[src/rtl/eq_band_mix_seq_pkg.sv]
// Shared constants, FSM state encoding and the band-select helper for the band mixer.
// Latency: n/a (declarations only).
// Backpressure: n/a.
package eq_pkg;

  localparam int          SAMPLE_W  = 16;
  localparam int          MAX_BANDS = 16;
  localparam logic [15:0] SAT_POS   = 16'h7FFF;
  localparam logic [15:0] SAT_NEG   = 16'h8000;

  // FSM state encoding
  localparam logic [1:0] IDLE  = 2'd0;
  localparam logic [1:0] ACCUM = 2'd1;
  localparam logic [1:0] OUT   = 2'd2;

  // Pick sample idx out of a bus padded to MAX_BANDS samples.
  function automatic logic [SAMPLE_W-1:0] band_sel(
    input logic [MAX_BANDS*SAMPLE_W-1:0] bus,
    input logic [4:0]                    idx
  );
    logic [SAMPLE_W-1:0] r;
    r = '0;
    for (int k = 0; k < MAX_BANDS; k++) begin
      if (idx == 5'(k)) r = bus[k*SAMPLE_W +: SAMPLE_W];
    end
    return r;
  endfunction

endpackage

[src/rtl/eq_band_mix_seq_if.sv]
// Band-vector input and mixed-sample output handshakes of the band mixer.
// Latency: n/a (wires only).
// Backpressure: in_valid/in_ready on the input side, out_valid/out_ready on the output side.
// Ports: in_valid, in_ready, bands_i, band_en_i, out_valid, out_ready, out_data, out_sat.
interface eq_band_mix_seq_if #(
  parameter int N_BANDS = 4
);
  logic                  in_valid;
  logic                  in_ready;
  logic [N_BANDS*16-1:0] bands_i;
  logic [N_BANDS-1:0]    band_en_i;
  logic                  out_valid;
  logic                  out_ready;
  logic [15:0]           out_data;
  logic                  out_sat;

  modport master (
    output in_valid, bands_i, band_en_i, out_ready,
    input  in_ready, out_valid, out_data, out_sat
  );

  modport slave (
    input  in_valid, bands_i, band_en_i, out_ready,
    output in_ready, out_valid, out_data, out_sat
  );
endinterface

[src/rtl/eq_band_mix_seq_sum.sv]
// Sum: 16-bit signed saturating adder, clamps to 0x7FFF / 0x8000 on overflow.
// Latency: combinational.
// Backpressure: none.
// Ports: A, B operands (Q1.15), Y saturated result.
module Sum
  import eq_pkg::*;
(
  input  logic [SAMPLE_W-1:0] A,
  input  logic [SAMPLE_W-1:0] B,
  output logic [SAMPLE_W-1:0] Y
);
  logic [SAMPLE_W-1:0] raw;
  logic                ovf;

  always_comb begin
    raw = A + B;
    // Overflow only when operands share a sign and the wrapped result flips it.
    ovf = (A[SAMPLE_W-1] == B[SAMPLE_W-1]) && (raw[SAMPLE_W-1] != A[SAMPLE_W-1]);
    Y   = ovf ? (A[SAMPLE_W-1] ? SAT_NEG : SAT_POS) : raw;
  end
endmodule

[src/rtl/eq_band_mix_seq.sv]
// Time-multiplexed band mixer: sums N_BANDS samples through one shared saturating adder.
// Latency: accept in cycle 0, out_valid first high in cycle N_BANDS; one sample per N_BANDS+1 cycles.
// Backpressure: in_ready only in IDLE; result held stable in OUT until out_ready.
// Ports: clk, rst_n (sync, active low), io (slave side of eq_band_mix_seq_if).
module eq_band_mix_seq
  import eq_pkg::*;
#(
  parameter int N_BANDS = 4,
  parameter int W       = SAMPLE_W
) (
  input  logic                   clk,
  input  logic                   rst_n,
  eq_band_mix_seq_if.slave       io
);
  localparam int             IW    = $clog2(N_BANDS) + 1;
  localparam logic [IW-1:0]  LAST  = IW'(N_BANDS - 1);
  // With a single band nothing is left to add after the accept, so idx stays 0.
  localparam logic [IW-1:0]  FIRST = (N_BANDS > 1) ? IW'(1) : '0;

  logic [1:0]               state_q, state_d;
  logic [N_BANDS*W-1:0]     bands_q;
  logic [N_BANDS-1:0]       en_q;
  logic [W-1:0]             acc_q;
  logic                     sat_q;
  logic [IW-1:0]            idx_q;

  logic [MAX_BANDS*W-1:0]   bus_ext;
  logic [MAX_BANDS-1:0]     en_ext;
  logic [4:0]               idx_ext;
  logic [W-1:0]             addend;
  logic [W-1:0]             sum_y;
  logic [W-1:0]             raw;
  logic                     ovf;

  // State register
  always_ff @(posedge clk) begin
    if (!rst_n) state_q <= IDLE;
    else        state_q <= state_d;
  end

  // Next-state logic
  always_comb begin
    state_d = state_q;
    case (state_q)
      IDLE:    if (io.in_valid) state_d = (N_BANDS == 1) ? OUT : ACCUM;
      ACCUM:   if (idx_q == LAST) state_d = OUT;
      OUT:     if (io.out_ready) state_d = IDLE;
      default: state_d = IDLE;
    endcase
  end

  // Outputs: handshakes decode the state, data comes straight from the accumulator.
  always_comb begin
    io.in_ready  = (state_q == IDLE);
    io.out_valid = (state_q == OUT);
    io.out_data  = acc_q;
    io.out_sat   = sat_q;
  end

  // Addend for the current band; buses are zero-padded so the shared helper can index them.
  always_comb begin
    bus_ext                 = '0;
    bus_ext[N_BANDS*W-1:0]  = bands_q;
    en_ext                  = '0;
    en_ext[N_BANDS-1:0]     = en_q;
    idx_ext                 = '0;
    idx_ext[IW-1:0]         = idx_q;
    addend = en_ext[idx_ext[3:0]] ? band_sel(bus_ext, idx_ext) : '0;
    // Overflow flag recomputed here from operand and wrapped-result signs.
    raw    = acc_q + addend;
    ovf    = (acc_q[W-1] == addend[W-1]) && (raw[W-1] != acc_q[W-1]);
  end

  Sum u_sum (
    .A (acc_q),
    .B (addend),
    .Y (sum_y)
  );

  // Datapath
  always_ff @(posedge clk) begin
    if (!rst_n) begin
      bands_q <= '0;
      en_q    <= '0;
      acc_q   <= '0;
      sat_q   <= 1'b0;
      idx_q   <= '0;
    end else begin
      case (state_q)
        IDLE: if (io.in_valid) begin
          bands_q <= io.bands_i;
          en_q    <= io.band_en_i;
          acc_q   <= io.band_en_i[0] ? io.bands_i[W-1:0] : '0;
          sat_q   <= 1'b0;
          idx_q   <= FIRST;
        end
        ACCUM: begin
          acc_q <= sum_y;
          sat_q <= sat_q | ovf;
          // Park on the last band so idx never runs past N_BANDS-1.
          if (idx_q != LAST) idx_q <= idx_q + 1'b1;
        end
        default: ;
      endcase
    end
  end
endmodule

[src/flat_wrapper.sv]
// flat-port wrapper written by rule: the top's interface ports become plain ports
module eq_band_mix_seq_flat import eq_pkg::*;
#(
  parameter int N_BANDS = 4,
  parameter int W       = SAMPLE_W
)
  (clk, rst_n, io_in_valid, io_bands_i, io_band_en_i, io_out_ready, io_in_ready, io_out_valid, io_out_data, io_out_sat);
  eq_band_mix_seq_if #(.N_BANDS(N_BANDS)) io_i ();
  input  logic clk;
  input  logic rst_n;
  input wire logic [$bits(io_i.in_valid)-1:0] io_in_valid;
  input wire logic [$bits(io_i.bands_i)-1:0] io_bands_i;
  input wire logic [$bits(io_i.band_en_i)-1:0] io_band_en_i;
  input wire logic [$bits(io_i.out_ready)-1:0] io_out_ready;
  output wire logic [$bits(io_i.in_ready)-1:0] io_in_ready;
  output wire logic [$bits(io_i.out_valid)-1:0] io_out_valid;
  output wire logic [$bits(io_i.out_data)-1:0] io_out_data;
  output wire logic [$bits(io_i.out_sat)-1:0] io_out_sat;
  assign io_i.in_valid = io_in_valid;
  assign io_i.bands_i = io_bands_i;
  assign io_i.band_en_i = io_band_en_i;
  assign io_i.out_ready = io_out_ready;
  assign io_in_ready = io_i.in_ready;
  assign io_out_valid = io_i.out_valid;
  assign io_out_data = io_i.out_data;
  assign io_out_sat = io_i.out_sat;
  eq_band_mix_seq #(.N_BANDS(N_BANDS), .W(W)) u_core (.clk(clk), .rst_n(rst_n), .io(io_i));
endmodule
[config.mk]
export PLATFORM = asap7
export DESIGN_NAME = eq_band_mix_seq_flat
export DESIGN_NICKNAME = d
export VERILOG_FILES = /design/src/rtl/eq_band_mix_seq_pkg.sv /design/src/rtl/eq_band_mix_seq_if.sv /design/src/rtl/eq_band_mix_seq_sum.sv /design/src/rtl/eq_band_mix_seq.sv /design/src/flat_wrapper.sv
export SDC_FILE = /design/constraint.sdc
export NUM_CORES = 1
export LEC_CHECK = 0
export ABC_CLOCK_PERIOD_IN_PS = 610
export BUFFER_PORTS_ARGS = -buffer_cell BUFx2_ASAP7_75t_R
export CORE_MARGIN = 1
export CORE_UTILIZATION = 45
export CORNER = WC
export CTS_CLUSTER_SIZE = 14
export DETAILED_ROUTE_END_ITERATION = 8
export GPL_ROUTABILITY_DRIVEN = 1
export GPL_TIMING_DRIVEN = 1
export PLACE_DENSITY_LB_ADDON = 0.12
export SETUP_SLACK_MARGIN = 40.0
export SLEW_MARGIN = 20
export SYNTH_ARGS = -nofsm -noshare
export SYNTH_HDL_FRONTEND = slang
export SYNTH_SLANG_ARGS = --single-unit
[constraint.sdc]
# times in ps, capacitances in fF
create_clock -name clk -period 610 [get_ports clk]
set_input_delay 61 -clock clk [delete_from_list [all_inputs] [get_ports clk]]
set_output_delay 61 -clock clk [all_outputs]
set_load 5 [all_outputs]
==> metrics.md, run 1 <==
| Metric | Value |
|---|---|
| Outcome | finished with violations |
| Failing checks | setup timing |
| Worst Hold Launch | io_bands_i[37] |
| Critical path class | register to register |
| Power, Total | 0.000386 W |
| Cell row count | 49 |
| Worst Hold Class | input pin to register |
| Pint | 0.000268 W |
| R2r worst-path depth | 13 |
| P&R area growth vs syn | 9.52% |
| Commonest non-fill, non-tap cell in the layout | BUFx2 |
| Clock Power Share | 25.4% |
| Avg Cell Area, Syn | approximately 0.12 um^2 |
| Power Dens Cells | 4270 nW/um^2 |
| Global Route Usage Sum | 8.90% |
| Post-synthesis sequential area ratio | 31.8% |
| Die H | 15.5 um |
| Final ANT Viol Nets | 0 |
| Max layer used | M5 |
| Clk sink count | 90 |
| DRT M2 WL | 769 um |
| ANT cells | 0 |
| RSZ-0062 raised after global routing | yes |
| Most frequent cells in the layout | BUFx2 (140), NAND2x1 (120), DFFHQNx1 (89), OA211x2 (74), AO21x1 (42) |
| Buf/Inv on CP | 3 |
| Slowest cell on the critical path | DFFHQNx2 |
| Fin nets | 794 |
| Worst setup margin | -65.4 ps |
| FF-to-FF End | u_core.io.out_data[15]$_SDFFE_PN0P_ |
| Top post-synthesis cells by area | DFFHQNx1 (32%), NAND2x1 (13%), OA211x2 (10%), BUFx2 (9.4%), AO21x1 (4.3%) |
| Port-buffer cells | 90 |
| Core Area | 179 um^2 |
| Placer Congestion | 0.564 |
| Switch Pwr | 0.000117 W |
| Final hold violations | 0 |
| Primary FF master, synth | DFFHQNx1 |
| Initial drt markers | between 100 and 150 |
| Die width | between 15 and 20 um |
| R2r setup slk | -65 ps |
| CTS Buf Count | 9 |
| Flop pwr share | about two fifths |
| Min cycle time layout | ~680 ps |
| Initial Utilization | 46.2% |
| Placed Cells incl. Taps | 805 |
| Tcrit/Tclk final | 111% |
| Fin util | 50.6% |
| Critical path launch point type | register |
| Mapped Area | 82.6 um^2 |
| First-pass GRT wire length | 2.78 mm |
| Pre-antenna DRT Iters | 3 |
| Non-Filler Instances | 824 |
| Final setup fails | 17 |
| Root Buffer Master | BUFx4 |
| DR WL/cell | between 2 and 2.5 um |
| Combinational power share | 32.8% |
| Leak | 1100 nW |
| Synth area leader | DFFHQNx1 |
| Vias per Instance | just over 7 |
| Filler cells | 959 |
| Register area | 26.3 um^2 |
| Clock latency on the worst-skew pair | 95 ps |
| Post-Syn Instances | between 600 and 700 |
| Io pins | 91 |
| Proportion of layout cells with a drive suffix above 1 | 51.5% |
| Clk buf depth | 2 |
| Via count | between 5000 and 6000 |
| Worst slew pin tran | around 240 ps |
| Largest net degree at the start of global routing | 96 |
| CTS tree | done |
| Netlist cell types | 38 |
| Worst path top cell family by delay | compound AO/OA/AOI/OAI gates |
| Area of the multi-input gates | 45.3 um^2 |
| Post-synthesis register bit count | 90 |
| Critical path, cell by cell | BUFx6f -> NAND2x1 -> AO33x2 -> BUFx6f -> AND2x2 -> XNOR2x2 -> AO31x2 -> AO21x2 -> AO21x2 -> BUFx2 -> MAJx2 -> NAND2x1 -> AND4x1 |
| Worst slew margin | 24.3% |
| Max-slew violation count | 0 |
| Max incr delay on CP | between 100 and 150 ps |
| DRT Wirelength | around 1.8 mm |
| Max-cap viol count | 0 |
| Ys Warns | 1 |
| Worst hold path cell count | 2 |
| Crit path required time | 683 ps |
| Grt ovf | 0 |
| F_max | approximately 1500 MHz |
| Remaining DRCs | 0 |
| Htree depth | 3 |
| Final HPWL DP | 1.32 mm |
| CP arrival | ~750 ps |
| Post-synthesis net count | 745 |
| DIE AREA | 242 um^2 |
| Yosys top cell area share | 31.8% |
| Hold endpoint | u_core.bands_q[37]$_SDFFE_PN0P_ |
| Crit path max fanout | 10 |
| M4 wire len | ~150 um |
| VDD IR max | 1.30 mV |
| Placement Setup Slack | -67.1 ps |
| Sw Ratio | 30.3% |
| Crit. End Element | register |
| Routed length on M3 | 778 um |
| Vias in the first global route | between 5000 and 6000 |
| CTS Hold Buffers Added | 0 |
| RR Startpoint | u_core.idx_q[0]$_SDFFE_PN0P_ |
| Asr flop ratio synth | 0% |
| Clk pin slew, worst setup/hold paths | around 41 ps |
| Final Skew | 6.39 ps |
[layer usage]
layer	up-vias	global-route usage, %
M2	3171	22.0
M6	0	0
M5	0	2.67
M3	285	16.2
M1	2351	-
M7	-	0
M4	56	2.76
[flip-flops by register name, summed over array words and instances, names as in the netlist]
register / count
u_core.bands_q: 64
u_core.en_q: 4
u_core.idx_q: 3
u_core.io.out_data: 16
u_core.io.out_sat: 1
u_core.state_q: 2
[how the worst max path moves through the flow]
stage | depth (start not counted) | startpoint | endpoint | slack [ps]
2_1_floorplan | 15 | u_core.idx_q[1]$_SDFFE_PN0P_ | u_core.io.out_data[14]$_SDFFE_PN0P_ | -83
3_3_place_gp | 12 | u_core.idx_q[0]$_SDFFE_PN0P_ | u_core.io.out_data[14]$_SDFFE_PN0P_ | -60
3_5_place_dp | 12 | u_core.idx_q[0]$_SDFFE_PN0P_ | u_core.io.out_data[14]$_SDFFE_PN0P_ | -67
4_1_cts | 13 | u_core.idx_q[0]$_SDFFE_PN0P_ | u_core.io.out_data[15]$_SDFFE_PN0P_ | -65
5_1_grt | 13 | u_core.idx_q[0]$_SDFFE_PN0P_ | u_core.io.out_data[15]$_SDFFE_PN0P_ | -83
6_report | 13 | u_core.idx_q[0]$_SDFFE_PN0P_ | u_core.io.out_data[15]$_SDFFE_PN0P_ | -65
[final cells by class]
type | count | share of cell area, %
Sequential cell | 90 | 29.0
Clock buffer | 13 | 2.14
Timing Repair Buffer | 157 | 13.7
Clock inverter | 2 | 0.193
Multi-Input combinational cell | 432 | 50.1
Tap cell | 98 | 3.16
Inverter | 32 | 1.63
[repair_timing]
action                                 CTS  global route
gates cloned                             1             0
pin swaps                                2             0
setup endpoints to repair               17            17
setup buffers                            3             0
gates resized for setup                  5             0
endpoints found under the hold margin    0             0
[worst register-to-register path, stage delays in order (launching register included)]
cell      delay (ps)
DFFHQNx2         118
BUFx6f            43
NAND2x1           17
AO33x2            64
BUFx6f            40
AND2x2            36
XNOR2x2           61
AO31x2            33
AO21x2            47
AO21x2            52
BUFx2             37
MAJx2             44
NAND2x1           16
AND4x1            46
[Yosys cell counts (all sizes together), types with 2 or more instances]
library cell,n
NAND3,6
OAI21,7
AO32,9
AO31,2
AO33,12
AND4,5
AND2,36
NAND2,121
OA211,74
AO21,44
MAJ,7
NOR2,9
DFFHQN,90
BUF,120
AO221,4
AO22,3
XNOR2,17
OR2,10
OR3,3
INV,32
XOR2,8
AND3,21
OA21,27
[power groups by stage]
stage / Combinational [W] / Sequential, W / Clock (W)
2_1_floorplan: 0.000109 / 0.000165 / 0
3_3_place_gp: 0.000124 / 0.000167 / 0
3_5_place_dp: 0.000125 / 0.000167 / 0
4_1_cts: 0.000127 / 0.000161 / 0.0000995
5_1_grt: 0.000133 / 0.000162 / 0.000103
6_report: 0.000127 / 0.000161 / 0.0000980
[per-stage QoR]
stage	setup TNS (ps)	hold slack, ps	instance area [um^2]
after detailed placement	-1046	106	87.7
after floorplan	-846	94.4	82.7
final	-978	9.90	90.4
after global placement	-978	105	87.7
after CTS	-934	5.36	90.4
after global routing	-1279	0.488	90.4
[kinds of logic after synthesis]
group,after synthesis,share of synthesized area [%]
simple gates,213,23.4
fa+ha+maj,7,1.11
xor+xnor,25,4.86
compound gates,186,25.4
flops,90,31.8
buf+inv,152,13.5
Power figures use the tool's default switching activity.
==> run 2, diff against run 1 <==
--- a/config.mk
+++ b/config.mk
@@ -10,11 +10,12 @@
 export CORE_MARGIN = 1
 export CORE_UTILIZATION = 45
 export CORNER = WC
+export CTS_BUF_LIST = BUFx8_ASAP7_75t_R
 export CTS_CLUSTER_SIZE = 14
 export DETAILED_ROUTE_END_ITERATION = 8
 export GPL_ROUTABILITY_DRIVEN = 1
 export GPL_TIMING_DRIVEN = 1
-export PLACE_DENSITY_LB_ADDON = 0.12
+export PLACE_DENSITY = 0.66
 export SETUP_SLACK_MARGIN = 40.0
 export SLEW_MARGIN = 20
 export SYNTH_ARGS = -nofsm -noshare
==> run 2 against run 1 <==
Effect of this change:
- the flow still finishes with violations (setup timing)
- hold slack gained 22 ps
- critical path depth unchanged
- non-clock buffer count is 1 lower
- count of clock-buffer cells in the layout down 4
- combinational power about the same
- global-route usage is 0.36 points lower
- critical path type unchanged
- largest power group unchanged
==> metrics.md, run 2 (synthesis results as in run 1) <==
| Metric | Value |
|---|---|
| Outcome | finished with violations (unchanged) |
| Failing checks | setup timing (unchanged) |
| R2r setup slk | -72 ps (was -65 ps) |
| RR Startpoint | u_core.idx_q[0]$_SDFFE_PN0P_ (unchanged) |
| P&R area growth vs syn | 9.66% (was 9.52%) |
| Critical path class | register to register (unchanged) |
| CTS Buf Count | 9 (unchanged) |
| Final hold violations | 0 (unchanged) |
| First-pass GRT wire length | 2.68 mm (was 2.78 mm) |
| Port-buffer cells | 90 (unchanged) |
| Commonest non-fill, non-tap cell in the layout | BUFx2 (unchanged) |
| Vias in the first global route | 5500 (was 5454) |
| CP arrival | 756 ps (was 749 ps) |
| Final ANT Viol Nets | 0 (unchanged) |
| Leak | 1100 nW (about the same) |
| Clk pin slew, worst setup/hold paths | 27 ps (was 41 ps) |
| Max incr delay on CP | 122 ps (was 118 ps) |
| Root Buffer Master | BUFx8 (was BUFx4) |
| Buf/Inv on CP | 3 (unchanged) |
| Largest net degree at the start of global routing | 75 (was 96) |
| Initial Utilization | 46.2% (unchanged) |
| Clk sink count | 90 (unchanged) |
| Slowest cell on the critical path | DFFHQNx2 (unchanged) |
| Hold slack | 31.6 ps (was 9.90 ps) |
| Critical path launch point type | register (unchanged) |
| Worst Setup EP | u_core.io.out_data[3]$_SDFFE_PN0P_ (was u_core.io.out_data[15]$_SDFFE_PN0P_) |
| Most frequent CP cell | AO21x2 |
| CP Launch Point | u_core.idx_q[0]$_SDFFE_PN0P_ (unchanged) |
| Top reg by flops | u_core.bands_q (unchanged) |
| Power Dens Cells | 4180 nW/um^2 (was 4270 nW/um^2) |
| Die H | 15.5 um (unchanged) |
| Placement Setup Slack | -70.1 ps (was -67.1 ps) |
| Final HPWL DP | 1.31 mm (was 1.32 mm) |
| ANT cells | 0 (unchanged) |
| Cell row count | 49 (unchanged) |
| Remaining DRCs | 0 (unchanged) |
| F_max | 1470 MHz (was 1480 MHz) |
| CTS tree | done (unchanged) |
| Combinational power share | 33.8% (was 32.8%) |
| Initial drt markers | 94 (was 122) |
| DRT Wirelength | 1.75 mm (about the same) |
| Worst slew margin | 38.0% (was 24.3%) |
| Grt ovf | 0 (unchanged) |
| Pint | 0.000261 W (was 0.000268 W) |
| Min cycle time layout | 682 ps (was 675 ps) |
| FF-to-FF End | u_core.io.out_data[3]$_SDFFE_PN0P_ (was u_core.io.out_data[15]$_SDFFE_PN0P_) |
| Clk buf depth | 2 (unchanged) |
| Io pins | 91 (unchanged) |
| Placer Congestion | 0.531 (was 0.564) |
| Die width | 15.5 um (unchanged) |
| Via count | 5921 (was 5863) |
| DR WL/cell | 2.13 um (about the same) |
| Htree depth | 3 (unchanged) |
| Final setup fails | 17 (unchanged) |
| Clock Power Share | 23.3% (was 25.4%) |
| Switch Pwr | 0.000116 W (was 0.000117 W) |
| CP Depth | 13 (unchanged) |
| VDD IR max | 1.71 mV (was 1.30 mV) |
| Global Route Usage Sum | 8.54% (was 8.90%) |
| Final Skew | 5.04 ps (was 6.39 ps) |
| Most frequent cells in the layout | BUFx2 (136), NAND2x1 (120), DFFHQNx1 (89), OA211x2 (74), AO21x1 (41) (was BUFx2 (140), NAND2x1 (120), DFFHQNx1 (89), OA211x2 (74), AO21x1 (42)) |
| Setup_tns | -1119 ps (was -978 ps) |
| CTS Hold Buffers Added | 0 (unchanged) |
| Worst Hold Class | input pin to register (unchanged) |
| R2r worst-path depth | 13 (unchanged) |
| Sw Ratio | 30.8% (was 30.3%) |
| Fin nets | 793 (was 794) |
| Crit path max fanout | 7 (was 10) |
| Worst setup margin | -72.2 ps (was -65.4 ps) |
| Worst path top cell family by delay | compound AO/OA/AOI/OAI gates (unchanged) |
| Critical path, cell by cell | BUFx6f -> NAND2x1 -> AO33x2 -> BUFx6f -> AND2x4 -> XNOR2x2 -> AO31x2 -> AO21x2 -> AO21x2 -> BUFx3 -> AO21x2 -> AO21x1 -> OA21x2 (was BUFx6f -> NAND2x1 -> AO33x2 -> BUFx6f -> AND2x2 -> XNOR2x2 -> AO31x2 -> AO21x2 -> AO21x2 -> BUFx2 -> MAJx2 -> NAND2x1 -> AND4x1) |
| Largest register FFs | 64 (unchanged) |
| Max-cap viol count | 0 (unchanged) |
| Max-slew violation count | 0 (unchanged) |
| Vias per Instance | 7.19 (was 7.12) |
| Power, Total | 0.000378 W (was 0.000386 W) |
| Filler cells | 959 (unchanged) |
| RSZ-0062 raised after global routing | yes (unchanged) |
| Core Area | 179 um^2 (unchanged) |
| Clock latency on the worst-skew pair | 78 ps (was 95 ps) |
| Proportion of layout cells with a drive suffix above 1 | 51.0% (was 51.5%) |
| Worst slew pin tran | 198 ps (was 242 ps) |
| Crit. End Element | register (unchanged) |
| Flop pwr share | 42.9% (was 41.8%) |
| Tcrit/Tclk final | 112% (was 111%) |
| Pre-antenna DRT Iters | 4 (was 3) |
| DIE AREA | 242 um^2 (unchanged) |
| Crit path required time | 684 ps (was 683 ps) |
==> run 2: cell type report <==
class | instances | area (um^2) | area share [%]
Clock buffer | 9 | 1.57 | 1.74
Clock inverter | 6 | 0.350 | 0.386
Inverter | 32 | 1.47 | 1.63
Multi-Input combinational cell | 432 | 45.4 | 50.1
Sequential cell | 90 | 26.3 | 29.0
Tap cell | 98 | 2.86 | 3.16
Timing Repair Buffer | 156 | 12.6 | 13.9
==> run 2: power by group through the flow <==
stage                     Sequential [W]  Clock (W)  Combinational, W
after floorplan                 0.000165          0          0.000109
after global placement          0.000167          0          0.000121
after detailed placement        0.000166          0          0.000122
after CTS                       0.000162  0.0000891          0.000123
after global routing            0.000163  0.0000933          0.000134
final                           0.000162  0.0000883          0.000128
==> run 2: repair_timing <==
item	CTS	global route
resized for setup	2	9
gates cloned	0	3
setup endpoints to repair	17	17
setup buffers	0	7
pin swaps	1	8
==> run 2: how the worst min path moves through the flow <==
stage,from,to,cells past startpoint
final,io_bands_i[22],u_core.bands_q[22]$_SDFFE_PN0P_,2
after CTS,io_bands_i[16],u_core.bands_q[16]$_SDFFE_PN0P_,2
after global placement,u_core.io.out_sat$_SDFFE_PN0P_,u_core.io.out_sat$_SDFFE_PN0P_,2
after global routing,io_bands_i[16],u_core.bands_q[16]$_SDFFE_PN0P_,2
after floorplan,io_bands_i[15],u_core.io.out_data[15]$_SDFFE_PN0P_,2
after detailed placement,u_core.io.out_sat$_SDFFE_PN0P_,u_core.io.out_sat$_SDFFE_PN0P_,2
==> run 2: through the flow <==
stage	instances	cell area [um^2]	util, %
floorplan	673	82.7	-
global placement	798	87.4	48.9
detailed placement	798	87.4	48.9
CTS	813	89.4	50.0
global route	823	90.5	50.7
finish	823	90.5	50.7
==> run 2: per-layer routing <==
layer	GRT usage, %	routed length (um)
M6	0	3
M7	0	0
M5	2.28	56
M2	21.0	723
M4	2.89	186
M3	15.6	783
==> run 2: worst register-to-register path: stages, from the launching register on <==
cell and delay (ps):
DFFHQNx2 122, BUFx6f 44, NAND2x1 15, AO33x2 74, BUFx6f 42, AND2x4 31, XNOR2x2 59, AO31x2 33
AO21x2 47, AO21x2 51, BUFx3 34, AO21x2 52, AO21x1 39, OA21x2 36
==> run 3, diff against run 2 <==
--- a/config.mk
+++ b/config.mk
@@ -7,6 +7,7 @@
 export LEC_CHECK = 0
 export ABC_CLOCK_PERIOD_IN_PS = 610
 export BUFFER_PORTS_ARGS = -buffer_cell BUFx2_ASAP7_75t_R
+export CORE_ASPECT_RATIO = 1.4
 export CORE_MARGIN = 1
 export CORE_UTILIZATION = 45
 export CORNER = WC
==> run 3 against run 2 <==
Effect of this change:
- utilization decreased by 0.35 points
- via count increased by 0.49%
- cell count increased by 2.8%
- critical path type unchanged
- the flow still finishes with violations (setup timing)
- sequential power about the same
- combinational power about the same
- non-clock buffer count increased by 4
- register-to-register slack about the same
- first-iteration DRC count increased by 19%
- largest power group unchanged
==> metrics.md, run 3 (synthesis results as in run 1) <==
| Metric | Value |
|---|---|
| Hold endpoint | u_core.bands_q[29]$_SDFFE_PN0P_ (was u_core.bands_q[22]$_SDFFE_PN0P_) |
| ANT cells | 0 (unchanged) |
| Proportion of layout cells with a drive suffix above 1 | 51.9% (was 51.0%) |
| Io pins | 91 (unchanged) |
| Port-buffer cells | 90 (unchanged) |
| Clock Power Share | 24.9% (was 23.3%) |
| Most frequent cells in the layout | BUFx2 (139), NAND2x1 (119), DFFHQNx1 (89), OA211x2 (74), AO21x1 (41) (was BUFx2 (136), NAND2x1 (120), DFFHQNx1 (89), OA211x2 (74), AO21x1 (41)) |
| Worst hold path cell count | 2 (unchanged) |
| Remaining DRCs | 0 (unchanged) |
| P&R area growth vs syn | 10.7% (was 9.66%) |
| Htree depth | 3 (unchanged) |
| Global Route Usage Sum | 8.91% (was 8.54%) |
| VDD IR max | 1.21 mV (was 1.71 mV) |
| Top reg by flops | u_core.bands_q (unchanged) |
| Max-slew violation count | 0 (unchanged) |
| Area of the multi-input gates | 45.5 um^2 (was 45.4 um^2) |
| Combinational power share | 33.0% (was 33.8%) |
| Tcrit/Tclk final | 112% (about the same) |
| Critical path launch point type | register (unchanged) |
| Crit. End Element | register (unchanged) |
| Register area | 26.3 um^2 (unchanged) |
| Crit path required time | 671 ps (was 684 ps) |
| DRT M2 WL | 663 um (was 723 um) |
| Fin nets | 797 (was 793) |
| Root Buffer Master | BUFx8 (unchanged) |
| Via count | 5950 (was 5921) |
| Flop pwr share | 42.1% (was 42.9%) |
| Clk buf depth | 2 (unchanged) |
| Initial drt markers | 112 (was 94) |
| Clk sink count | 90 (unchanged) |
| Fin util | 50.3% (was 50.7%) |
| RR Startpoint | u_core.idx_q[0]$_SDFFE_PN0P_ (unchanged) |
| Min cycle time layout | 681 ps (was 682 ps) |
| Cell row count | 59 (was 49) |
| Switch Pwr | 0.000116 W (about the same) |
| Grt ovf | 0 (unchanged) |
| Worst Hold Class | input pin to register (unchanged) |
| Largest net degree at the start of global routing | 56 (was 75) |
| Final Skew | 5.31 ps (was 5.04 ps) |
| Vias per Instance | 7.03 (was 7.19) |
| Placer Congestion | 0.556 (was 0.531) |
| FF-to-FF End | u_core.io.out_data[1]$_SDFFE_PN0P_ (was u_core.io.out_data[3]$_SDFFE_PN0P_) |
| Clk pin slew, worst setup/hold paths | 27 ps (about the same) |
| Power Dens Cells | 4220 nW/um^2 (was 4180 nW/um^2) |
| Sw Ratio | 30.2% (was 30.8%) |
| R2r setup slk | -71 ps (was -72 ps) |
| F_max | 1470 MHz (about the same) |
| Vias in the first global route | 5807 (was 5500) |
| Die width | 13.4 um (was 15.5 um) |
| Pint | 0.000268 W (was 0.000261 W) |
| Pre-antenna DRT Iters | 4 (unchanged) |
| Hold slack | 30.3 ps (was 31.6 ps) |
| Initial Utilization | 45.5% (was 46.2%) |
| Worst slew margin | 43.1% (was 38.0%) |
| M4 wire len | 144 um (was 186 um) |
| Critical path class | register to register (unchanged) |
| Largest register FFs | 64 (unchanged) |
| CTS tree | done (unchanged) |
| Leak | 1100 nW (about the same) |
| Clock latency on the worst-skew pair | 78 ps (about the same) |
| Final setup fails | 17 (unchanged) |
| Failing checks | setup timing (unchanged) |
| R2r worst-path depth | 13 (unchanged) |
| Max-cap viol count | 0 (unchanged) |
| Filler cells | 972 (was 959) |
| Outcome | finished with violations (unchanged) |
| DRT Wirelength | 1.74 mm (was 1.75 mm) |
| DIE AREA | 242 um^2 (about the same) |
| Crit path max fanout | 8 (was 7) |
| Routed length on M3 | 857 um (was 783 um) |
| Die H | 18.0 um (was 15.5 um) |
| Worst setup margin | -71.4 ps (was -72.2 ps) |
| First-pass GRT wire length | 2.78 mm (was 2.68 mm) |
| CTS Buf Count | 9 (unchanged) |
| Worst Hold Launch | io_bands_i[29] (was io_bands_i[22]) |
| Final HPWL DP | 1.32 mm (was 1.31 mm) |
| Final hold violations | 0 (unchanged) |
| Worst slew pin tran | 182 ps (was 198 ps) |
| DR WL/cell | 2.05 um (was 2.13 um) |
| Core Area | 182 um^2 (was 179 um^2) |
| Commonest non-fill, non-tap cell in the layout | BUFx2 (unchanged) |
| RSZ-0062 raised after global routing | yes (unchanged) |
| Final ANT Viol Nets | 0 (unchanged) |
| CTS Hold Buffers Added | 0 (unchanged) |
| CP arrival | 742 ps (was 756 ps) |
run 3: cell types whose count changed in the layout (fill, tap and decap cells not counted), sizes merged:
cell	change
INV	-3
BUF	+6
run 3: layout make-up:
cell class / instances / area share [%]
flip-flops and latches: 90 / 28.7
well taps: 118 / 3.77
repair buffers: 160 / 13.8
multi-input cells: 432 / 49.8
clock buffers: 11 / 2.11
inverters: 32 / 1.61
clock inverters: 3 / 0.223
run 3: worst max-delay path by stage:
stage               cells after the start                             endpoint                          from
floorplan                              15  u_core.io.out_data[14]$_SDFFE_PN0P_  u_core.idx_q[1]$_SDFFE_PN0P_
global placement                       13   u_core.io.out_data[0]$_SDFFE_PN0P_  u_core.idx_q[0]$_SDFFE_PN0P_
detailed placement                     13   u_core.io.out_data[0]$_SDFFE_PN0P_  u_core.idx_q[0]$_SDFFE_PN0P_
CTS                                    13   u_core.io.out_data[0]$_SDFFE_PN0P_  u_core.idx_q[0]$_SDFFE_PN0P_
global route                           14   u_core.io.out_data[7]$_SDFFE_PN0P_  u_core.idx_q[0]$_SDFFE_PN0P_
finish                                 13   u_core.io.out_data[1]$_SDFFE_PN0P_  u_core.idx_q[0]$_SDFFE_PN0P_
run 3: timing repair:
| action | 4_1_cts | 5_1_grt |
|---|---|---|
| setup buffers | 5 | 1 |
| pin swaps | 2 | 6 |
| cloned | 3 | 0 |
| resized for setup | 11 | 2 |
| endpoints found under the setup margin | 17 | 17 |
run 3: routing by layer:
layer	track usage (%)	vias to the layer above	share of wire [%]
M6	0	0	0
M1	-	2356	-
M3	18.5	338	49
M7	0	-	0
M4	2.16	70	8.3
M2	19.8	3186	38
M5	2.81	0	4.1
run 3: worst max-delay path, cell delays in order, from the launching register on:
cell and delay [ps]:
DFFHQNx2 121, BUFx6f 46, BUFx2 37, NAND2x1 21, AO33x2 50, AND2x2 39, XNOR2x2 62, AO31x2 33
AO21x2 48, AO21x2 52, AO221x1 58, BUFx6f 40, NOR2x1 19, OA21x2 32
run 3: metrics by stage:
stage / cells / power, W / worst slack [ps] / setup TNS [ps] / area [um^2]
2_1_floorplan: 673 / 0.000275 / -83.3 / -846 / 82.7
3_3_place_gp: 823 / 0.000289 / -70.7 / -1119 / 88.1
3_5_place_dp: 823 / 0.000290 / -76.7 / -1214 / 88.1
4_1_cts: 845 / 0.000386 / -65.7 / -986 / 91.2
5_1_grt: 846 / 0.000397 / -82.3 / -1294 / 91.4
6_report: 846 / 0.000385 / -71.4 / -1072 / 91.4
run 3: power groups by stage:
stage | clock network (W) | registers, W | logic, W
floorplan | 0 | 0.000165 | 0.000109
global placement | 0 | 0.000166 | 0.000123
detailed placement | 0 | 0.000166 | 0.000123
CTS | 0.0000968 | 0.000162 | 0.000127
global route | 0.000101 | 0.000163 | 0.000133
finish | 0.0000961 | 0.000162 | 0.000127
